**config.mk**
```make
export PLATFORM = asap7
export DESIGN_NAME = mux_n_1_scan
export DESIGN_NICKNAME = d
export VERILOG_FILES = /design/src/rtl/mux_n_1_scan.sv
export SDC_FILE = /design/constraint.sdc
export NUM_CORES = 1
export LEC_CHECK = 0
export BUFFER_PORTS_ARGS = -buffer_cell BUFx2_ASAP7_75t_R
export CORE_MARGIN = 1
export CORE_UTILIZATION = 25
export CORNER = BC
export DETAILED_ROUTE_END_ITERATION = 16
export PLACE_DENSITY_LB_ADDON = 0.1
export SYNTH_ARGS = -nofsm -noshare
export SYNTH_HDL_FRONTEND = slang
export SYNTH_SLANG_ARGS = --single-unit
export TNS_END_PERCENT = 10
```
**constraint.sdc**
```tcl
# times in ps, capacitances in fF
create_clock -name Clock_In -period 530 [get_ports Clock_In]
set_input_delay 53 -clock Clock_In [delete_from_list [all_inputs] [get_ports Clock_In]]
set_output_delay 53 -clock Clock_In [all_outputs]
set_load 10 [all_outputs]
```
**src/rtl/mux_n_1_scan.sv**
```systemverilog
// Registered N:1 multiplexer with valid/ready output, manual select and round-robin scan with dwell gap.
// Optional feature: define MUX_SCAN_CHANNEL_MASK_EN to add a per-channel enable mask for scan and manual capture.
module mux_n_1_scan #(
  parameter int NUM_CHANNELS = 16,
  parameter int DATA_WIDTH   = 8,
  parameter int SEL_WIDTH    = 4,
  parameter int DWELL_WIDTH  = 8
) (
  input  logic                               Clock_In,
  input  logic                               Reset_In,
  input  logic                               Enable_In,
  input  logic                               Mode_In,
  input  logic [SEL_WIDTH-1:0]               Select_In,
  input  logic [DWELL_WIDTH-1:0]             Dwell_In,
  input  logic [NUM_CHANNELS*DATA_WIDTH-1:0] Data_In,
  input  logic                               Out_Ready_In,
`ifdef MUX_SCAN_CHANNEL_MASK_EN
  input  logic [NUM_CHANNELS-1:0]            Channel_Mask_In,
`endif
  output logic [DATA_WIDTH-1:0]              MUX_Data_Out,
  output logic                               MUX_Valid_Out,
  output logic [SEL_WIDTH-1:0]               MUX_Channel_Out
);

  typedef enum logic [1:0] {S_IDLE, S_HOLD, S_DWELL} state_t;

  state_t                  r_state, w_state_nxt;
  logic                    r_mode, w_mode_nxt;
  logic                    r_valid, w_valid_nxt;
  logic [DATA_WIDTH-1:0]   r_data;
  logic [SEL_WIDTH-1:0]    r_ch;
  logic [SEL_WIDTH-1:0]    r_ptr, w_ptr_nxt;
  logic [DWELL_WIDTH-1:0]  r_cnt, w_cnt_nxt;

  logic                    w_cap;
  logic [SEL_WIDTH-1:0]    w_cap_ch;
  logic [DATA_WIDTH-1:0]   w_cap_data;
  logic                    w_xfer;
  logic [NUM_CHANNELS-1:0] w_mask;
  logic                    w_first_ok, w_adv_ok;
  logic [SEL_WIDTH-1:0]    w_first_ch, w_adv_ch;

`ifdef MUX_SCAN_CHANNEL_MASK_EN
  assign w_mask = Channel_Mask_In;
`else
  assign w_mask = '1;
`endif

  assign w_xfer = r_valid & Out_Ready_In;

  // Circular search for the next enabled channel starting at base+off; MSB of result flags a hit.
  function automatic logic [SEL_WIDTH:0] f_search(input logic [NUM_CHANNELS-1:0] mask,
                                                  input logic [SEL_WIDTH-1:0]    base,
                                                  input int                      off);
    logic                 found;
    logic [SEL_WIDTH-1:0] idx;
    int                   k;
    found = 1'b0;
    idx   = '0;
    for (int i = 0; i < NUM_CHANNELS; i++) begin
      k = (int'(base) + i + off) % NUM_CHANNELS;
      if (!found && mask[k]) begin
        found = 1'b1;
        idx   = SEL_WIDTH'(k);
      end
    end
    return {found, idx};
  endfunction

  assign {w_first_ok, w_first_ch} = f_search(w_mask, '0, 0);
  assign {w_adv_ok, w_adv_ch}     = f_search(w_mask, r_ptr, 1);

  // Out-of-range or masked channels yield zero data while still reporting the requested index.
  always_comb begin
    w_cap_data = '0;
    for (int k = 0; k < NUM_CHANNELS; k++) begin
      if (w_cap_ch == SEL_WIDTH'(k) && w_mask[k])
        w_cap_data = Data_In[k*DATA_WIDTH +: DATA_WIDTH];
    end
  end

  // State register
  always_ff @(posedge Clock_In) begin
    if (Reset_In) r_state <= S_IDLE;
    else          r_state <= w_state_nxt;
  end

  // Next-state logic
  always_comb begin
    w_state_nxt = r_state;
    case (r_state)
      S_IDLE: begin
        if (Enable_In && (!Mode_In || w_first_ok)) w_state_nxt = S_HOLD;
      end
      S_HOLD: begin
        if (!Enable_In) w_state_nxt = S_IDLE;
        else if (w_xfer && r_mode) begin
          if (Dwell_In != '0) w_state_nxt = S_DWELL;
          else if (!w_adv_ok) w_state_nxt = S_IDLE;
        end
      end
      S_DWELL: begin
        if (!Enable_In) w_state_nxt = S_IDLE;
        else if (r_cnt <= DWELL_WIDTH'(1)) w_state_nxt = w_adv_ok ? S_HOLD : S_IDLE;
      end
      default: w_state_nxt = S_IDLE;
    endcase
  end

  // Output/datapath control
  always_comb begin
    w_cap       = 1'b0;
    w_cap_ch    = r_ch;
    w_ptr_nxt   = r_ptr;
    w_cnt_nxt   = r_cnt;
    w_valid_nxt = r_valid;
    w_mode_nxt  = r_mode;
    case (r_state)
      S_IDLE: begin
        w_valid_nxt = 1'b0;
        if (Enable_In) begin
          w_mode_nxt = Mode_In;
          if (!Mode_In) begin
            w_cap       = 1'b1;
            w_cap_ch    = Select_In;
            w_valid_nxt = 1'b1;
          end else if (w_first_ok) begin
            w_cap       = 1'b1;
            w_cap_ch    = w_first_ch;
            w_ptr_nxt   = w_first_ch;
            w_valid_nxt = 1'b1;
          end
        end
      end
      S_HOLD: begin
        if (!Enable_In) w_valid_nxt = 1'b0;
        else if (w_xfer) begin
          if (!r_mode) begin
            w_cap    = 1'b1;
            w_cap_ch = Select_In;
          end else if (Dwell_In != '0) begin
            w_cnt_nxt   = Dwell_In;
            w_valid_nxt = 1'b0;
          end else if (w_adv_ok) begin
            w_cap     = 1'b1;
            w_cap_ch  = w_adv_ch;
            w_ptr_nxt = w_adv_ch;
          end else begin
            w_valid_nxt = 1'b0;
          end
        end
      end
      S_DWELL: begin
        w_valid_nxt = 1'b0;
        if (Enable_In) begin
          if (r_cnt <= DWELL_WIDTH'(1)) begin
            w_cnt_nxt = '0;
            if (w_adv_ok) begin
              w_cap       = 1'b1;
              w_cap_ch    = w_adv_ch;
              w_ptr_nxt   = w_adv_ch;
              w_valid_nxt = 1'b1;
            end
          end else begin
            w_cnt_nxt = r_cnt - DWELL_WIDTH'(1);
          end
        end
      end
      default: w_valid_nxt = 1'b0;
    endcase
  end

  // Datapath registers; data/channel persist after valid drops.
  always_ff @(posedge Clock_In) begin
    if (Reset_In) begin
      r_mode  <= 1'b0;
      r_valid <= 1'b0;
      r_data  <= '0;
      r_ch    <= '0;
      r_ptr   <= '0;
      r_cnt   <= '0;
    end else begin
      r_mode  <= w_mode_nxt;
      r_valid <= w_valid_nxt;
      r_ptr   <= w_ptr_nxt;
      r_cnt   <= w_cnt_nxt;
      if (w_cap) begin
        r_data <= w_cap_data;
        r_ch   <= w_cap_ch;
      end
    end
  end

  assign MUX_Data_Out    = r_data;
  assign MUX_Valid_Out   = r_valid;
  assign MUX_Channel_Out = r_ch;

endmodule

```
* Word-level counts from Yosys, hierarchy flattened
Memory sizes are Yosys's and may differ from the RTL's.
Cells that the tools add are included.
** Operators by class
- $add $sub $neg :: 31
- $lt $le $gt $ge :: 17
- Equality and inequality tests :: 31
- Mux-type cells :: 131
- Bitwise operators :: 17
- Reductions and logical operators :: 57
** Operators with widths (number)
- $mux 8 :: 22
- $mux 4 :: 34
- $lt 5x6->1 const B :: 16
- $add 4x1->4 const B :: 16
- $reduce_or 4->1 :: 16
- $mux 1 :: 62
- $add 4x4->4 const B :: 8
- $eq 4x4->1 const B :: 8
- $pmux 4 s3 :: 2
- $ne 2x2->1 const B :: 9
- $add 4x3->4 const B :: 4
- $and 1x1->1 const A :: 16
- $eq 4x3->1 const B :: 4
- $logic_and 1x1->1 :: 16
- $pmux 8 s2 :: 1
- $logic_not 1->1 :: 15
- $mux 2 :: 7
- $ne 3x3->1 const B :: 4
- $reduce_and 9->1 :: 1
- $add 4x2->4 const B :: 2
- $eq 4x2->1 const B :: 2
- $le 8x1->1 const B :: 1
- $reduce_bool 8->1 :: 1
- $sub 8x1->8 const B :: 1
- other kinds (15) :: 16
** Storage, ports and cells
- Register bits after elaboration :: 28
- Memory bits (read-only) :: 256
- Input port bits :: 145
- Output and inout port bits :: 13
- Word-level logic and storage cells :: 307
- Memories :: 16
** Memories
- (no name shown) :: words 16, width 1, read ports 1, clocked after Yosys merged registers in 0, write ports 0, line 62 : if (!found && mask[k]) begin
- (no name shown) :: words 16, width 1, read ports 1, clocked after Yosys merged registers in 0, write ports 0, line 62
- (no name shown) :: words 16, width 1, read ports 1, clocked after Yosys merged registers in 0, write ports 0, line 62
- (no name shown) :: words 16, width 1, read ports 1, clocked after Yosys merged registers in 0, write ports 0, line 62
- (no name shown) :: words 16, width 1, read ports 1, clocked after Yosys merged registers in 0, write ports 0, line 62
- (no name shown) :: words 16, width 1, read ports 1, clocked after Yosys merged registers in 0, write ports 0, line 62
- +10 memories

* Depth between registers and ports, before layout
Gate-level depths: netlist of the first run.
- Word-level depth :: 75
- Mapped depth :: 13
- Depth with buffers taken out :: 10

* Worst setup path after synthesis of the first run
Ideal clock, no wire load.
- Kind :: reg-to-reg
- Start :: reg r_valid, in the netlist MUX_Valid_Out
- End :: reg r_data[1], in the netlist MUX_Data_Out[1]
- Library setup time :: 10.1 ps
- Arrival :: 317.4 ps
- Required time :: 519.9 ps
- Slack :: 202.5 ps
- Cell stages (with the launch flop) :: 12
- Buffers on the path :: 1
- Period minus slack after synthesis :: 327.5 ps
- Cells stage by stage :: DFFHQNx1 INVx1 AND3x1 AO21x1 AND2x4 OAI21x1 BUFx3 AND2x2 AO32x1 OR4x1 OA211x2 OA211x2
** Between the ends
- Cells in the longest elaborated chain, start to end :: 21
- Elaborated cells between the ends (all ways) :: 39
- Those cells by class :: eq/ne: 15; mux: 22; bitwise: 1; reduce/logical: 1
** Ends and longest elaborated chain
- start, declared :: line 29 : logic r_valid, w_valid_nxt;
- start signal, assigned :: line 184 : r_valid <= w_valid_nxt;
- $and 1x1->1 (*) :: line 49 : assign w_xfer = r_valid & Out_Ready_In;
- $mux 4 :: line 137 : else if (w_xfer) begin
- $mux 4 :: line 136 : if (!Enable_In) w_valid_nxt = 1'b0;
- $pmux 4 s3 :: line 118 : case (r_state)
- $logic_not 4->1 :: line 77 : if (w_cap_ch == SEL_WIDTH'(k) && w_mask[k])
- $mux 8 (16 in series) :: line 77
- end signal, assigned :: line 188 : r_data <= w_cap_data;
- end, declared :: line 30 : logic [DATA_WIDTH-1:0] r_data;
Every way passes the cells marked *; elsewhere a longest branch is shown, timed or not.
A chain may end at the register's enable or synchronous reset.

* Worst setup path after layout of the first run
- Start :: reg r_mode
- End :: reg r_data[1], in the netlist MUX_Data_Out[1]
** Between the ends
- Cells in the longest elaborated chain, start to end :: 21
- Elaborated cells between the ends (all ways) :: 40
- Those cells by class :: eq/ne: 15; mux: 24; reduce/logical: 1
** Ends and longest elaborated chain
- start, declared :: line 28 : logic r_mode, w_mode_nxt;
- start signal, assigned :: line 183 : r_mode <= w_mode_nxt;
- $mux 4 :: line 138 : if (!r_mode) begin
- $mux 4 :: line 137
- $mux 4 :: line 136
- $pmux 4 s3 :: line 118
- $logic_not 4->1 :: line 77
- $mux 8 (16 in series) :: line 77
Several ways; a longest one is shown, not always the timed one.

==> summary.md, run 1 <==
| Metric | Value |
|---|---|
| Area of the multi-input gates | 32.6 µm² |
| Post-CTS Resized | 0 |
| CP max-delay cell | DFFHQNx1 |
| Place WS | 160 ps |
| Ports | 158 |
| Rows | 48 |
| First-pass GRT wire length | 2310 µm |
| Total of max-cap violations | 0 |
| Finished Cell Area | 56.6 µm² |
| Cell Area, Synth | 43.2 µm² |
| Post-layout min period | 347 ps |
| Post-CTS Hold Fix Bufs | 0 |
| Antenna diodes | 0 |
| Endpoints failing setup | 0 |
| Setup_tns | 0 ps |
| Top_reg_cell synth | DFFHQNx1 |
| Worst EP required | 573 ps |
| Crit path top cell by count | OA211x2 |
| CTS buffer count | 3 |
| Arr. time, crit path | 390 ps |
| Initial cell density of the core | 25.4% |
| Status | complete, no violations |
| Post-CTS setup buffer count | 0 |
| Fmax | 2880 MHz |
| Fill cells | 894 |
| Avg Cell Area, Syn | 0.115 µm² |
| Antenna-violating nets left | 0 |
| RSZ-0062 raised after global routing | no |
| IO Port Bufs | 157 |
| Clock Tree Buf Depth | 2 |
| Post-Syn Nets | 520 |
| H-tree depth | 1 |
| DRC | 0 |
| Worst-path maximum fanout | 14 |
| Routed wire length | 1620 µm |
| Total power | 0.261 mW |
| Final Core Density | 33.3% |
| Final Wtd Congestion | 0.582 |
| Drt first pass iters | 4 |
| Insertion delay to the later sink of the worst-skew pair | 45 ps |
| Fraction of registers with async set or reset after synthesis | 0% |
| Grt ovf | 0 |
| Commonest non-fill, non-tap cell in the layout | BUFx2 |
| Die ar. | 230 µm² |
| Die height | 15.2 µm |
| Worst Setup End Kind | flop |
| Hold Crit Class | in -> reg |
| Power per Cell Area | 4610 mW/mm² |
| Sequential-to-total area share from yosys stat | 18.9% |
| Largest net degree at the start of global routing | 24 |
| Nets | 668 |
| Max stage delay on crit path | 61 ps |
| YS warnings | 1 |
| Most frequent cells in the layout | BUFx2 (157), OA21x2 (54), AO21x1 (34) |
| Sequential Area | 8.16 µm² |
| Kind of critical path | reg -> reg |
| Peak supply drop | 1.24 mV |
| Clock Pin Slew Worst Setup and Hold Paths | 28 ps |
| HPWL after detailed placement | 1310 µm |
| Syn-to-layout area delta | 31.0% |
| Vias in the first global route | 4434 |
| Global Route Usage Sum | 8.11% |
| Final hold vios | 0 |
| Worst-path cell chain | INVx2, OA211x2, OR4x1, OA221x2, AND3x2, AND3x1, AO32x1, OR4x1, OA211x2, OA211x2 |
| Pins over their slew limit | 0 |
| Final setup skew | 5.06 ps |
| Post-DP Area | 56.2 µm² |
| Final Cycle Share | 65.5% |
| CTS tree | done |
| DRC marker count from the first detailed-route iteration | 116 |
| Library cells used by synthesis | 38 |
| Core area | 170 µm² |
| R2R Setup Slk | 183 ps |
| CTS sink count | 28 |
| CP Launch Type | flop |
| Die X | 15.2 µm |
| Routed vias | 4694 |
| Worst slew pin tran | 128 ps |
| Slew HR | 60.1% |
| Drt via density | 7.60 |
| Setup ws final | 183 ps |
| CTS root buf | BUFx4 |
| Synth Instances | 375 |
| Register bit total from synthesis | 28 |
| Share of cells above drive strength 1 | 58.2% |
| Leakage | 37.8 nW |
| DR WL/cell | 2.62 µm |
[cell usage after synthesis (4+ instances only)]
library cell | number | area share, %
OA21x2 | 54 | 13
AO21x1 | 34 | 6.9
DFFHQNx1 | 28 | 19
INVx1 | 25 | 2.5
OA211x2 | 25 | 6.7
AND2x2 | 22 | 4.5
AND3x1 | 20 | 4.0
AO32x1 | 18 | 4.9
OR3x1 | 15 | 3.0
OR2x2 | 14 | 2.8
AO221x1 | 12 | 4.0
NOR2x1 | 11 | 2.2
AND4x1 | 10 | 2.4
AO22x1 | 9 | 2.7
BUFx2 | 9 | 1.5
NAND2x1 | 8 | 1.6
AO222x2 | 7 | 2.8
OAI21x1 | 7 | 1.9
OR4x1 | 7 | 1.7
AOI21x1 | 6 | 1.6
OR4x2 | 4 | 1.1
[worst max-delay path: cells and delay by family (launching register included)]
kind                   cells  cell delay (ps)
AOI/OAI and AO/OA          5              149
DFF                        1               61
buffers and inverters      1               19
and+or+nand+nor            4              108
[state kept, by name, summed over array words and instances, names as in the netlist]
name and cells:
MUX_Channel_Out 4, MUX_Data_Out 8, MUX_Valid_Out 1, r_cnt 8, r_mode 1, r_ptr 4
r_state 2
[power by group]
part | internal (mW) | switching (mW)
registers | 0.0870 | 0.00411
logic | 0.0645 | 0.0631
clock network | 0.0149 | 0.0274
total | 0.166 | 0.0946
[path summary, 6_finish.rpt]
kind / start / to / cells past startpoint
hold reg to reg: r_cnt[5] / r_cnt[5] / 2
setup / recovery: r_mode / MUX_Data_Out[1] / 10
hold / removal: Reset_In / r_cnt[5] / 2
setup reg to reg: r_mode / MUX_Data_Out[1] / 10
[per-layer routing]
layer | vias up | global-route usage (%) | wire (µm)
M1 | 1776 | - | -
M2 | 2474 | 18.6 | 638
M3 | 331 | 14.9 | 695
M4 | 113 | 3.00 | 167
M5 | 0 | 3.27 | 120
M6 | 0 | 0 | 0
M7 | - | 0 | 0
[cell type report]
cell class	instances	area share, %
clock buffer	3	0.541
clock inverter	1	0.129
inverter	27	2.14
multi-input combinational	306	57.6
sequential	28	14.4
tap	96	4.94
timing repair buffer	157	20.2
[stage by stage]
stage | std cells | hold slack (ps)
after detailed placement | 614 | 48.6
after global routing | 618 | 15.7
after CTS | 618 | 16.5
after global placement | 614 | 48.6
final | 618 | 17.6
after floorplan | 375 | 46.3
[logic make-up (layout without fill, tap and decap cells)]
| group | after synthesis | count (layout) | synth area share, % |
|---|---|---|---|
| simple gates | 122 | 122 | 26.2 |
| xor+xnor | 3 | 3 | 1.11 |
| buf+inv | 41 | 188 | 5.66 |
| flops | 28 | 28 | 18.9 |
| compound gates | 181 | 181 | 48.1 |
No activity file was read; power rests on OpenSTA's default activity.
==> inputs of run 2 (changes only) <==
--- a/config.mk
+++ b/config.mk
@@ -5,6 +5,7 @@
 export SDC_FILE = /design/constraint.sdc
 export NUM_CORES = 1
 export LEC_CHECK = 0
+export ABC_AREA = 1
 export BUFFER_PORTS_ARGS = -buffer_cell BUFx2_ASAP7_75t_R
 export CORE_MARGIN = 1
 export CORE_UTILIZATION = 25
==> constraint.sdc (replaced) <==
# times in ps, capacitances in fF
create_clock -name Clock_In -period 303 [get_ports Clock_In]
set_input_delay 30.3 -clock Clock_In [delete_from_list [all_inputs] [get_ports Clock_In]]
set_output_delay 30.3 -clock Clock_In [all_outputs]
set_load 10 [all_outputs]
==> run 2 against run 1 <==
  * Combinational power grew to 2.9 times the previous value
  * Global-route usage shrank 0.80 points
  * Wire length grew 7.3%
  * Non-clock buffer count grew 70
  * Final cell count grew 33%
  * Critical path depth grew 7
  * Sequential power grew 81%
  * Flip-flop and latch count is the same
  * Synthesized cell count grew 34%
  * Worst hold slack lost 15 ps
  * Count of clock-buffer cells in the layout grew 1
  * Total power grew 140%
  * Critical endpoint is now MUX_Data_Out[6]
  * Largest cell class unchanged
==> summary.md, run 2 <==
| Metric | Value |
|---|---|
| Status | complete, no violations |
| Worst Setup End Kind | flop |
| H-tree depth | 1 |
| Initial cell density of the core | 25.6% |
| Worst-path maximum fanout | 8 |
| Pins over their slew limit | 0 |
| DR WL/cell | 2.11 µm |
| Final hold vios | 0 |
| Vias in the first global route | 5117 |
| Ports | 158 |
| Antenna-violating nets left | 0 |
| Fmax | 3400 MHz |
| Worst Reg2Reg Path Length in Cells | 17 |
| Post-DP Area | 74.2 µm² |
| Hold Crit Class | in -> reg |
| Slew HR | 73.5% |
| Non-Filler Instances | 823 |
| Drt via density | 6.19 |
| Sequential-to-total area share from yosys stat | 14.8% |
| Final Wtd Congestion | 0.562 |
| CP Launch Type | flop |
| Global Route Usage Sum | 7.32% |
| CTS root buf | BUFx4 |
| Setup_tns | 0 ps |
| Share of cells above drive strength 1 | 45.9% |
| HPWL after detailed placement | 1500 µm |
| Area of the multi-input gates | 42.8 µm² |
| CTS tree | done |
| Hold Path Depth | 3 |
| R2r endpoint | MUX_Data_Out[6] |
| Register bit total from synthesis | 28 |
| Most frequent cells in the layout | BUFx2 (157), NAND2x1 (69), INVx1 (60) |
| Final Cycle Share | 97.1% |
| Peak supply drop | 2.50 mV |
| Kind of critical path | reg -> reg |
| Setup ws final | 8.92 ps |
| Die ar. | 284 µm² |
| YS warnings | 1 |
| Syn-to-layout area delta | 37.8% |
| Clock Pin Slew Worst Setup and Hold Paths | 25 ps |
| IO Port Bufs | 157 |
| Top cell type's share of synthesized area | 14.8% |
| Fill cells | 1192 |
| Largest net degree at the start of global routing | 19 |
| Core area | 216 µm² |
| Endpoints failing setup | 0 |
| RSZ-0062 raised after global routing | yes |
| CTS sink count | 28 |
| Post-layout min period | 294 ps |
| Finished Cell Area | 76.2 µm² |
| Register share of total power | 26.9% |
| Worst EP required | 339 ps |
| Power per Cell Area | 8060 mW/mm² |
| Power Internal | 0.351 mW |
| Worst slew pin tran | 84.7 ps |
| Reg-to-reg startpoint | r_cnt[1] |
| Clock Tree Buf Depth | 2 |
| Power share of the combinational group | 59.6% |
| Total of max-cap violations | 0 |
| DRC marker count from the first detailed-route iteration | 45 |
| Library cells used by synthesis | 33 |
| Leakage | 52.2 nW |
| Synth top area cells | DFFHQNx1 (15%), NAND2x1 (11%), NAND3x1 (10%) |
| Top-count cell post-synth | NAND2x1 |
| Die height | 16.9 µm |
| Routed wire length | 1740 µm |
| First-pass GRT wire length | 2620 µm |
| Arr. time, crit path | 330 ps |
| Hold endpoint | MUX_Data_Out[2] |
| Synth Instances | 501 |
| Cell accounting for the most synthesized area | DFFHQNx1 |
| Clock share of power | 13.5% |
| DRC | 0 |
| Insertion delay to the later sink of the worst-skew pair | 44 ps |
| Sequential Area | 8.24 µm² |
| Die X | 16.9 µm |
| Antenna diodes | 0 |
| Nets | 861 |
| R2R Setup Slk | 9 ps |
| CTS buffer count | 3 |
| Fraction of registers with async set or reset after synthesis | 0% |
| Sw Share | 42.8% |
| Psw | 0.263 mW |
| Post-Syn Nets | 646 |
| Top_reg_cell synth | DFFHQNx1 |
| Final setup skew | 3.17 ps |
| Grt ovf | 0 |
| Routed vias | 5094 |
| Dpl cells | 807 |
| WHS | 2.92 ps |
| Place WS | -2.84 ps |
| Rows | 54 |
| Avg Cell Area, Syn | 0.110 µm² |
| Hold Path Origin | Data_In[114] |
| Top post-synthesis cells by count | NAND2x1 (72), INVx1 (62), NOR2x1 (52) |
| Cell Area, Synth | 55.3 µm² |
| Commonest non-fill, non-tap cell in the layout | BUFx2 |
| Drt first pass iters | 3 |
-- run 2: changes by cell type after synthesis, moves of 8 or more --
cell     delta
NOR2x1     +41
INVx1      +37
AOI21x1    +31
OA211x2    -18
OAI21x1    +20
NAND2x2     +8
AND4x1     -10
OA21x2     -35
NOR2x2     +10
NAND2x1    +64
NAND3x1    +36
OR3x1      -15
AO32x1     -14
-- run 2: worst max path at each step --
stage	startpoint	endpoint	slack (ps)	depth (start not counted)
CTS	r_cnt[2]	MUX_Data_Out[6]	0.3	16
finish	r_cnt[1]	MUX_Data_Out[6]	9	17
floorplan	r_state[0]	MUX_Data_Out[5]	0.4	17
global route	r_cnt[6]	MUX_Data_Out[3]	-4	17
detailed placement	r_cnt[2]	MUX_Data_Out[6]	-3	14
global placement	r_cnt[2]	MUX_Data_Out[6]	-0.2	14
-- run 2: worst max-delay path, stage by stage (launching register included) --
cell and delay [ps]:
DFFHQNx2 53, NAND2x1 13, NOR2x1 18, NAND3x1 18
NOR2x1 20, AOI21x1 17, BUFx6f 16, NAND3x2 11
NOR2x2 13, BUFx6f 19, NAND3x1 10, NAND2x1 12
NOR2x1 9, NAND2x1 13, AOI21x1 10, AOI21x1 11
OAI21x1 10, AOI21x1 9
-- run 2: through the flow --
stage | util, % | power, mW
floorplan | - | 0.417
global placement | 34.4 | 0.530
detailed placement | 34.4 | 0.530
CTS | 34.6 | 0.611
global route | 35.3 | 0.637
finish | 35.3 | 0.614
-- run 2: final cells by class --
class                   count  share of cell area, %
flip-flops and latches     28                   10.8
well taps                 108                   4.13
repair buffers            227                   24.3
multi-input cells         389                   56.1
inverters                  67                   4.02
clock buffers               4                  0.555
-- run 2: metal layers --
layer / GRT usage [%] / routed length (µm)
M7: 0 / 0
M6: 0 / 0
M5: 3.26 / 142
M4: 1.66 / 105
M3: 13.8 / 760
M2: 17.1 / 732
-- run 2: logic make-up after synthesis --
| kind of cell | after synthesis | synth area share (%) |
|---|---|---|
| AND/OR/NAND/NOR | 242 | 46.3 |
| AO/OA/AOI/OAI | 140 | 28.6 |
| buffers and inverters | 84 | 8.36 |
| flip-flops | 28 | 14.8 |
| XOR/XNOR | 7 | 2.03 |
-- run 2: what timing repair did --
action / in CTS / in global routing
setup buffers: 0 / 12
hold buffers: 0 / 0
pin swaps: 0 / 10
setup endpoints to repair: 8 / 8
resized for setup: 2 / 11
gates cloned: 0 / 0
-- run 2: power by group through the flow --
stage	combinational, mW	clock, mW	sequential [mW]
2_1_floorplan	0.247	0	0.170
3_3_place_gp	0.359	0	0.171
3_5_place_dp	0.359	0	0.171
4_1_cts	0.360	0.0852	0.165
5_1_grt	0.383	0.0881	0.166
6_report	0.366	0.0827	0.165
==> inputs of run 3 (changes only) <==
--- a/config.mk
+++ b/config.mk
@@ -7,11 +7,14 @@
 export LEC_CHECK = 0
 export ABC_AREA = 1
 export BUFFER_PORTS_ARGS = -buffer_cell BUFx2_ASAP7_75t_R
+export CELL_PAD_IN_SITES_DETAIL_PLACEMENT = 0
+export CELL_PAD_IN_SITES_GLOBAL_PLACEMENT = 1
 export CORE_MARGIN = 1
 export CORE_UTILIZATION = 25
 export CORNER = BC
 export DETAILED_ROUTE_END_ITERATION = 16
 export PLACE_DENSITY_LB_ADDON = 0.1
+export REMOVE_ABC_BUFFERS = 1
 export SYNTH_ARGS = -nofsm -noshare
 export SYNTH_HDL_FRONTEND = slang
 export SYNTH_SLANG_ARGS = --single-unit
==> run 3 against run 2 <==
  * Register-to-register slack improved by 2 ps
  * Design area shrank 1.9%
  * Critical path depth rose by 1
  * Worst hold slack better by 2.1 ps
  * Sequential power barely moved
  * Final cell count fell by 1.1%
  * Critical path type unchanged
==> summary.md, run 3 (synthesized netlist as in run 2, its figures left out) <==
| Metric | Value |
|---|---|
| Insertion delay to the later sink of the worst-skew pair | 44 ps |
| Die X | 16.9 µm |
| Power per Cell Area | 7870 mW/mm² |
| Non-Filler Instances | 814 |
| CTS buffer count | 3 |
| Pins over their slew limit | 0 |
| Fill cells | 1159 |
| Leakage | 50.2 nW |
| M4 routed WL | 112 µm |
| H-tree depth | 1 |
| Final hold vios | 0 |
| First-pass GRT wire length | 2610 µm |
| Final setup skew | 4.24 ps |
| Grt ovf | 0 |
| Worst slew pin tran | 84.7 ps |
| Share of cells above drive strength 1 | 44.3% |
| Worst-path maximum fanout | 9 |
| DR WL/cell | 2.12 µm |
| Slew HR | 73.5% |
| Rows | 54 |
| Clock Tree Buf Depth | 2 |
| WL M3 | 747 µm |
| Endpoints failing setup | 0 |
| CTS root buf | BUFx4 |
| Global Route Usage Sum | 7.31% |
| Initial cell density of the core | 25.6% |
| Status | complete, no violations |
| Routed wire length | 1730 µm |
| DRC | 0 |
| Nets | 853 |
| Total of max-cap violations | 0 |
| Largest net degree at the start of global routing | 17 |
| Routed vias | 5055 |
| Worst EP required | 345 ps |
| HPWL after detailed placement | 1520 µm |
| Peak supply drop | 2.34 mV |
| DRC marker count from the first detailed-route iteration | 77 |
| Commonest non-fill, non-tap cell in the layout | BUFx2 |
| Total power | 0.588 mW |
| M2 WL | 746 µm |
| Dpl cells | 800 |
| CTS tree | done |
| Vias in the first global route | 5045 |
| Die ar. | 284 µm² |
| IO Port Bufs | 157 |
| Hold Crit Class | in -> reg |
| Syn-to-layout area delta | 35.2% |
| Drt via density | 6.21 |
| Ports | 158 |
| CP Launch Type | flop |
| Final Cycle Share | 96.4% |
| Drt first pass iters | 2 |
| Final Wtd Congestion | 0.555 |
| Worst Setup End Kind | flop |
| Core area | 216 µm² |
| Antenna-violating nets left | 0 |
| Die height | 16.9 µm |
| Fmax | 3420 MHz |
| Kind of critical path | reg -> reg |
| Clock Pin Slew Worst Setup and Hold Paths | 25 ps |
| RSZ-0062 raised after global routing | yes |
| Post-layout min period | 292 ps |
| Antenna diodes | 0 |
| Setup_tns | 0 ps |
| CTS sink count | 28 |
| Arr. time, crit path | 334 ps |
| Most frequent cells in the layout | BUFx2 (157), NAND2x1 (70), INVx1 (61) |
[run 3: cell types whose count changed in the layout (fill, tap and decap cells not counted), sizes merged]
| cell | before | now |
|---|---|---|
| BUF | 231 | 222 |
[run 3: final cells by class]
cell class / count / area (µm²) / area share (%)
repair buffers: 219 / 17.4 / 23.3
flip-flops and latches: 28 / 8.19 / 11.0
inverters: 67 / 3.03 / 4.06
clock buffers: 3 / 0.306 / 0.410
multi-input cells: 389 / 42.6 / 57.1
well taps: 108 / 3.15 / 4.21
[run 3: power by group]
| group | internal [mW] | switching (mW) | total [mW] |
|---|---|---|---|
| clock | 0.0243 | 0.0460 | 0.0702 |
| combinational | 0.154 | 0.199 | 0.354 |
| sequential | 0.155 | 0.00892 | 0.164 |
| total | 0.334 | 0.254 | 0.588 |
[run 3: through the flow]
| step | setup WS (ps) | hold WS, ps | cell area, µm² | utilization, % |
|---|---|---|---|---|
| floorplan | -38.0 | 25.0 | 53.7 | - |
| global placement | -3.44 | 45.3 | 73.0 | 33.8 |
| detailed placement | -4.20 | 45.1 | 73.0 | 33.8 |
| CTS | 0.0172 | 3.83 | 73.5 | 34.0 |
| global route | -2.68 | 3.60 | 74.7 | 34.6 |
| finish | 11.0 | 5.03 | 74.7 | 34.6 |
[run 3: per-layer routing]
metal / share of wire [%] / GRT usage [%]
M6: 0 / 0
M3: 43 / 13.4
M7: 0 / 0
M2: 43 / 17.3
M4: 6.5 / 1.95
M5: 7.0 / 3.16
[run 3: worst max-delay path, stage by stage (launching register included)]
cell and delay (ps):
DFFHQNx2 54, INVx3 13, NOR2x2 13, INVx2 13, NAND2x1 9, OR2x2 18, AOI21x1 11, NOR2x1 15
NAND2x2 16, NOR2x2 14, BUFx3 27, NAND3x1 17, NAND2x1 10, NOR2x1 9, NAND2x1 8, AOI21x1 10
AOI21x1 9, OAI21x1 11, AOI21x1 8
[run 3: worst paths after layout]
kind	startpoint	end	slack [ps]	cells past startpoint
worst max-delay path	r_state[0]	MUX_Data_Out[5]	11	18
worst min-delay path	Data_In[123]	MUX_Data_Out[3]	5	3
worst max register to register	r_state[0]	MUX_Data_Out[5]	11	18
worst min register to register	MUX_Data_Out[2]	MUX_Data_Out[2]	46	2
[run 3: timing repair]
action / 4_1_cts / 5_1_grt
pin swaps: 4 / 13
gates resized for setup: 3 / 9
endpoints found under the hold margin: 0 / 0
setup buffers: 1 / 10
hold buffers: 0 / 0
setup endpoints to repair: 3 / 8
